$ cat config.mk
export PLATFORM = ihp-sg13g2
export DESIGN_NAME = cross_seq_nest
export DESIGN_NICKNAME = d
export VERILOG_FILES = /design/src/rtl/cross_seq_nest.sv
export SDC_FILE = /design/constraint.sdc
export NUM_CORES = 1
export LEC_CHECK = 0
export BUFFER_PORTS_ARGS = -buffer_cell sg13g2_buf_2
export CAP_MARGIN = 30
export CORE_UTILIZATION = 30
export CTS_BUF_LIST = sg13g2_buf_8
export CTS_CLUSTER_DIAMETER = 200
export DETAILED_ROUTE_END_ITERATION = 12
export MAX_ROUTING_LAYER = Metal4
export REMOVE_ABC_BUFFERS = 1
export SLEW_MARGIN = 20
export SYNTH_ARGS = -nofsm -noshare
export SYNTH_HDL_FRONTEND = slang
export SYNTH_SLANG_ARGS = --single-unit
$ cat constraint.sdc
create_clock -name clk -period 6.55 [get_ports clk]
set_clock_uncertainty 0.15 [all_clocks]
set_input_delay 1.31 -clock clk [delete_from_list [all_inputs] [get_ports clk]]
set_output_delay 1.31 -clock clk [all_outputs]
set_load 0.02 [all_outputs]
$ cat src/rtl/cross_seq_nest.sv
// cross_seq_nest: stream expander. Each upstream beat is replayed across a
// DEPTH-level nested odometer (level 0 innermost). Every output beat carries
// the upstream payload and all level indices.
// Optional build macro CROSS_SEQ_NEST_OREG_EN adds a 2-entry skid register on
// the cd_* outputs (1-cycle latency, full throughput). Without it, the
// upstream-to-downstream path is purely combinational.
module cross_seq_nest #(
  parameter int W          = 32,
  parameter int DEPTH      = 2,
  parameter int FRAME_MODE = 0
) (
  input  logic               clk,
  input  logic               rst_n,
  input  logic [DEPTH*W-1:0] cnt_ini,
  input  logic [DEPTH*W-1:0] cnt_max,
  input  logic [DEPTH*W-1:0] cnt_inc,
  input  logic [W-1:0]       uc_d0,
  input  logic [3:0]         uc_mflags,
  output logic [1:0]         cu_sflags,
  output logic [W-1:0]       cd_d0,
  output logic [DEPTH*W-1:0] cd_idx,
  output logic [3:0]         cd_mflags,
  input  logic [1:0]         dc_sflags
);

  localparam logic [0:0] ST_HEAD = 1'b0;
  localparam logic [0:0] ST_BODY = 1'b1;

  logic       uc_vld, uc_first, uc_last;
  logic       dc_abt, dc_bsy;
  logic       unused_again;

  assign uc_vld       = uc_mflags[0];
  assign uc_last      = uc_mflags[1];
  assign uc_first     = uc_mflags[2];
  assign unused_again = uc_mflags[3];
  assign dc_bsy       = dc_sflags[0];
  assign dc_abt       = dc_sflags[1];

  logic [0:0]   state_q;
  logic [W-1:0] cnt_q  [DEPTH];
  logic [W-1:0] ini_v  [DEPTH];
  logic [W-1:0] max_v  [DEPTH];
  logic [W-1:0] inc_v  [DEPTH];
  logic [W-1:0] cur_v  [DEPTH];
  logic [W-1:0] nxt_v  [DEPTH];
  logic [W:0]   sum_v  [DEPTH];
  logic [DEPTH-1:0] term;
  logic [DEPTH:0]   adv;
  logic             all_term;
  logic             head;

  logic             core_bsy;
  logic             core_acc;
  logic             abort;
  logic             core_first, core_last;
  logic [DEPTH*W-1:0] core_idx;

  assign head = (state_q == ST_HEAD);

  // Odometer: current indices, per-level terminal flags and stepped values.
  // adv[k] means every level below k is terminal, so level k moves this step.
  always_comb begin
    adv[0]   = 1'b1;
    term     = '0;
    core_idx = '0;
    for (int unsigned k = 0; k < DEPTH; k++) begin
      ini_v[k] = cnt_ini[k*W +: W];
      max_v[k] = cnt_max[k*W +: W];
      inc_v[k] = cnt_inc[k*W +: W];
      cur_v[k] = head ? ini_v[k] : cnt_q[k];
      sum_v[k] = {1'b0, cur_v[k]} + {1'b0, inc_v[k]};
      term[k]  = (inc_v[k] == '0) | (ini_v[k] > max_v[k]) |
                 (sum_v[k] > {1'b0, max_v[k]});
      nxt_v[k] = cur_v[k];
      if (adv[k]) nxt_v[k] = term[k] ? ini_v[k] : sum_v[k][W-1:0];
      adv[k+1] = adv[k] & term[k];
      core_idx[k*W +: W] = cur_v[k];
    end
  end

  assign all_term   = adv[DEPTH];
  assign core_acc   = uc_vld & ~core_bsy;
  assign abort      = dc_abt & uc_vld;
  assign core_first = head & ((FRAME_MODE != 0) ? uc_first : 1'b1);
  assign core_last  = all_term & ((FRAME_MODE != 0) ? uc_last : 1'b1);
  assign cu_sflags  = {dc_abt, ~((core_acc & all_term) | abort)};

  // Expansion state and counters advance on each accepted beat; abort restarts.
  always_ff @(posedge clk or negedge rst_n) begin
    if (!rst_n) begin
      state_q <= ST_HEAD;
      for (int unsigned k = 0; k < DEPTH; k++) cnt_q[k] <= '0;
    end else if (abort) begin
      state_q <= ST_HEAD;
    end else if (core_acc) begin
      state_q <= all_term ? ST_HEAD : ST_BODY;
      for (int unsigned k = 0; k < DEPTH; k++) cnt_q[k] <= nxt_v[k];
    end
  end

`ifdef CROSS_SEQ_NEST_OREG_EN
  localparam int EW = W + DEPTH*W + 2;

  logic [EW-1:0] ent_q [2];
  logic [EW-1:0] core_ent;
  logic [EW-1:0] head_ent;
  logic          rd_q, wr_q;
  logic [1:0]    fill_q;
  logic          push, pop, out_vld;

  // The core sees the skid as its downstream: it stalls only when both slots hold data.
  assign core_bsy = (fill_q == 2'd2);
  assign core_ent = {uc_d0, core_idx, core_first & uc_vld, core_last & uc_vld};
  assign push     = core_acc & ~abort;
  assign out_vld  = (fill_q != 2'd0);
  assign pop      = out_vld & ~dc_bsy;
  assign head_ent = ent_q[rd_q];

  // Two-slot skid FIFO; an abort flushes whatever is still queued.
  always_ff @(posedge clk or negedge rst_n) begin
    if (!rst_n) begin
      ent_q[0] <= '0;
      ent_q[1] <= '0;
      rd_q     <= 1'b0;
      wr_q     <= 1'b0;
      fill_q   <= '0;
    end else if (dc_abt) begin
      rd_q     <= 1'b0;
      wr_q     <= 1'b0;
      fill_q   <= '0;
    end else begin
      if (push) begin
        ent_q[wr_q] <= core_ent;
        wr_q        <= ~wr_q;
      end
      if (pop) rd_q <= ~rd_q;
      fill_q <= fill_q + {1'b0, push} - {1'b0, pop};
    end
  end

  assign cd_d0     = head_ent[EW-1 -: W];
  assign cd_idx    = head_ent[DEPTH*W+1 : 2];
  assign cd_mflags = {out_vld & dc_bsy, head_ent[1] & out_vld,
                      head_ent[0] & out_vld, out_vld};
`else
  assign core_bsy  = dc_bsy;
  assign cd_d0     = uc_d0;
  assign cd_idx    = core_idx;
  assign cd_mflags = {uc_vld & dc_bsy, core_first & uc_vld,
                      core_last & uc_vld, uc_vld};
`endif

endmodule

# Word-level counts from Yosys, hierarchy flattened
# Cells that the tools add are included.
[totals] register_bits=65 latch_bits=0 mem_bits_rw=0 mem_bits_ro=0 in_bits=232 elab_cells=37 mem_count=0
[op_classes] n_addsub=2 multipliers=0 div=0 order_cmp=4 eq_ne=0 n_shift=0 n_mux=8 bitwise_logic=16 reduce_logical=4
[op_table] op="two-way mux 32 bit" n=5
[op_table] op="adder 32 x 32 -> 33 bit" n=2
[op_table] op="> comparator 33 x 32 -> 1 bit" n=2
[op_table] op="> comparator 32 bit" n=2
[op_table] op="zero test 32 bit" n=2
[op_table] op="bitwise AND 1 bit" n=7
[op_table] op="bitwise OR 1 bit" n=5
[op_table] op="NOT 1 bit" n=4
[op_table] op="two-way mux 1 bit" n=3
[op_table] op="AND reduction 2 bit" n=1
[op_table] op="nonzero test 2 bit" n=1

# Logic depth before layout (Yosys ltp)
[depth] ltp_word=8 ltp_mapped=30 mapped_depth_nobuf=21

# Least setup slack after synthesis
# Ideal clock, no wire load.
[synth_path] path_kind="input to output" start="input port cnt_ini[3]" end="output port cu_sflags[0]" arrival_ps=4264 slack_ps=826 path_stages=25 n_path_buf=7 path_cell_list="buf_1 mux2_1 buf_1 and2_1 or4_1 buf_2 and3_1 buf_2 nor4_2 or4_1 buf_2 nand3_1 a221oi_1 buf_2 nor3_1 nor4_2 xnor2_1 a221oi_1 nand4_1 a221oi_1 nor2_1 buf_4 nor3_2 and2_1 o21ai_1"
[synth_between] elab_chain_len=8 elab_cells_between_ends=10 classes_between="add/sub (1); order compare (2); mux (1); bitwise (6)"
[synth_lines] item="from (decl)" line_no="14" rtl="input logic [DEPTH*W-1:0] cnt_ini,"
[synth_lines] item="two-way mux 32 bit" line_no="71" rtl="cur_v[k] = head ? ini_v[k] : cnt_q[k];"
[synth_lines] item="net cd_idx[3]" line_no="21" rtl="output logic [DEPTH*W-1:0] cd_idx,"
[synth_lines] item="adder 32 x 32 -> 33 bit" line_no="72" rtl="sum_v[k] = {1'b0, cur_v[k]} + {1'b0, inc_v[k]};"
[synth_lines] item="> comparator 33 x 32 -> 1 bit" line_no="74" rtl="(sum_v[k] > {1'b0, max_v[k]});"
[synth_lines] item="bitwise OR 1 bit" line_no="73" rtl="term[k] = (inc_v[k] == '0) | (ini_v[k] > max_v[k]) |"
[synth_lines] item="bitwise AND 1 bit" line_no="77" rtl="adv[k+1] = adv[k] & term[k];"
[synth_lines] item="bitwise AND 1 bit" line_no="87" rtl="assign cu_sflags = {dc_abt, ~((core_acc & all_term) | abort)};"
[synth_lines] item="bitwise OR 1 bit" line_no="87"
[synth_lines] item="NOT 1 bit" line_no="87"
[synth_lines] item="to (decl)" line_no="19" rtl="output logic [1:0] cu_sflags,"
# The timed path passes the listed nets, and every way through them passes these cells.

# Worst setup path after layout
[layout_path] start="input port cnt_ini[35]" end="output port cu_sflags[0]"
[layout_between] elab_chain_len=8 elab_cells_between_ends=10 classes_between="add/sub (1); order compare (2); mux (1); bitwise (6)"
[layout_lines] item="two-way mux 32 bit" line_no="71"
[layout_lines] item="adder 32 x 32 -> 33 bit" line_no="72"
[layout_lines] item="> comparator 33 x 32 -> 1 bit" line_no="74"
[layout_lines] item="bitwise OR 1 bit *" line_no="73"
[layout_lines] item="bitwise AND 1 bit *" line_no="77"
[layout_lines] item="bitwise AND 1 bit *" line_no="87"
[layout_lines] item="bitwise OR 1 bit *" line_no="87"
[layout_lines] item="NOT 1 bit *" line_no="87"
# Every way passes the cells marked *; elsewhere a longest branch is shown, timed or not.

==> run summary <==
Arr. time, crit path: 4830 ps
Number of distinct library cells after synthesis: 38
Gr ovfl total: 0
Global-route wire length before repair: 110000 um
Most common cell after layout, fill and taps aside: buf_2
Fillcell total: 6010
Hold crit path type: flop to flop
Failing checks: fanout limit
Area grow syn2layout: 1.75%
Number of antenna violations at the first check in global routing: 0
Post-route cell area: 26300 sq um
Relative slew slack: 72.5%
Core area: 85200 sq um
Die area: 108000 sq um
Final min period: 6290 ps
Highest-count cells in the layout ignoring fill and taps: 273 x buf_2, 242 x o21ai_1, 198 x nand2_1, 198 x nor2_1, 142 x inv_1
Layout cell share with drive strength beyond 1: 13.2%
Crit share post-route: 96.1%
Metal2 Routed Length: 36300 um
CTS tree: done
Wire per inst: 31.7 um
Starting Density: 30.3%
Worst reg-to-reg path cell count: 26
1st-iter DRT viols: 1003
Area after DPL: 25700 sq um
Rows: 77
Tapcells: 0
Final Slew Violations: 0
Clock transition at path regs: 30 ps
Final hold violation count: 0
PwrDens: 110 nW/um^2
Global-route usage over all layers: 12.1%
DP Wirelength: 64200 um
Post-synthesis sequential area ratio: 12.3%
Root Driver: buf_8
Vias post-DR: 16000
Startpoint types: primary input
Status: finished, violations left
Final Util: 30.9%
Nets: 2598
Hold buffers post-CTS: 0
RSZ-0062 raised after global routing: no
Synth Register Bits: 65
CTS Buffer Depth: 2
DRT Wirelength: 75400 um
Die Width: 329 um
Synth warn: 1
TNS Setup: 0 ps
Residual DRC: 0
Die H: 329 um
CTS H-tree depth: 4
IO Count: 334
Endpoint type of the worst setup path: output port
Num CTS Buffers: 17
Critical path type: primary input to output port
Slew of the pin with the lowest slew margin: 690 ps
Endpoints failing setup: 0
Metal3 wire length: 35600 um
Vias in the first global route: 15400
CTS Sinks: 65
Antenna fix cells: 0
F_max: 0.159 GHz
Syn Area/Cell: 11.1 sq um
Hold path cells: 2
Worst-path maximum fanout: 6
Largest net degree at the start of global routing: 17
Max-fanout violation count: 1
Routability Congestion: 0.695
Peak VDD IR: 2.68 mV
Port-buffer cells: 266
Max cap viols: 0
Routed Antenna Nets: 0
Crit path required time: 5090 ps
Cell leakage power: 3750 nW
Metal4 routed WL: 3520 um
Cells after synthesis: 2321
Clock Latency Late Sink: 230 ps
Drt pass-1 iters: 4
Total Power: 0.00290 W
Post-Syn Area: 25800 sq um
Via density: 6.73
[final cells by class]
cell class	instances	area [sq um]	share of cell area, %
Clock inverter	15	81.6	0.310
Sequential cell	65	3180	12.1
Multi-Input combinational cell	1772	18700	71.0
Clock buffer	17	401	1.52
Timing Repair Buffer	380	3250	12.4
Inverter	130	713	2.71
[Yosys cell counts]
cell | count | area [sq um]
or3_1 | 16 | 203
buf_16 | 3 | 136
and2_1 | 69 | 626
nor4_1 | 52 | 566
a21oi_1 | 137 | 1240
and3_1 | 22 | 279
nand3_1 | 63 | 572
nor2_2 | 4 | 43.5
nand4_1 | 49 | 533
a221oi_1 | 55 | 798
nor2b_1 | 40 | 363
nand2_1 | 198 | 1440
or4_1 | 10 | 145
a21oi_2 | 7 | 102
buf_1 | 250 | 1810
buf_2 | 54 | 490
nor3_1 | 69 | 626
inv_1 | 127 | 691
buf_8 | 19 | 448
dlygate4sd2_1 | 2 | 29.0
nand3b_1 | 11 | 140
nor3_2 | 1 | 16.3
nand2_2 | 1 | 10.9
and4_1 | 16 | 232
xnor2_1 | 133 | 1930
xor2_1 | 49 | 711
nand2b_1 | 52 | 472
nand2b_2 | 1 | 14.5
a22oi_1 | 59 | 640
o21ai_1 | 242 | 2200
buf_4 | 26 | 377
a21o_1 | 52 | 660
inv_2 | 3 | 21.8
nor2_1 | 198 | 1440
dfrbpq_1 | 65 | 3180
nor4_2 | 7 | 152
or2_1 | 42 | 381
mux2_1 | 117 | 2120
[path summary, 6_finish.rpt]
check / slack (ps) / start / to
min in group asynchronous: 1180 / rst_n / cnt_q[42]
worst max register to register: 1170 / state_q / cnt_q[34]
worst min-delay path: 140 / cnt_q[63] / cnt_q[63]
worst min register to register: 140 / cnt_q[63] / cnt_q[63]
max in group asynchronous: 4240 / rst_n / cnt_q[2]
worst max-delay path: 260 / cnt_ini[35] / cu_sflags[0]
[per-stage QoR]
step                hold WS [ps]  setup slack (ps)  std cells
detailed placement           132               147       2338
global route                 152              9.03       2379
floorplan                    112             -1090       1967
CTS                          142               143       2370
finish                       139               257       2379
global placement             125               186       2338
[sequential cells by signal (all words and copies together) (netlist names)]
register / count
state_q: 1
cnt_q: 64
[worst max-delay path, stage by stage]
cell and delay, ps:
buf_2 90, mux2_1 170, a22oi_1 240, and4_1 220
o21ai_1 140, a221oi_1 410, or3_1 210, a21o_1 120
nand4_1 180, nor4_2 260, nand4_1 280, o21ai_1 170
a21oi_1 90, a22oi_1 100, buf_2 140, buf_1 90
o21ai_1 60, a21oi_2 90, nor3_2 90, and2_1 100
o21ai_1 90, buf_2 160
[layer usage]
layer	GRT usage, %	part of all wire, %
Metal2	20.8	48
Metal3	14.8	47
Metal4	0.0708	4.7
Metal5	-	0
[report_power, final]
group | internal, W | switching (W)
logic | 0.000710 | 0.00106
registers | 0.000722 | 0.0000643
clock network | 0.000196 | 0.000148
[kinds of logic (layout without fill, tap and decap cells)]
| kind of cell | count (synthesis) | after routing | synth area share [%] |
|---|---|---|---|
| AND/OR/NAND/NOR | 921 | 921 | 31.9 |
| AO/OA/AOI/OAI | 552 | 552 | 21.8 |
| buffers and inverters | 484 | 542 | 15.5 |
| XOR/XNOR | 182 | 182 | 10.2 |
| multiplexers | 117 | 117 | 8.21 |
| flip-flops | 65 | 65 | 12.3 |
[repair_timing]
action,4_1_cts,5_1_grt
resized for setup,0,2
hold endpoints to repair,0,0
endpoints found under the setup margin,0,2
setup buffers,0,9
Note: power is estimated with default switching activity, not from simulation.
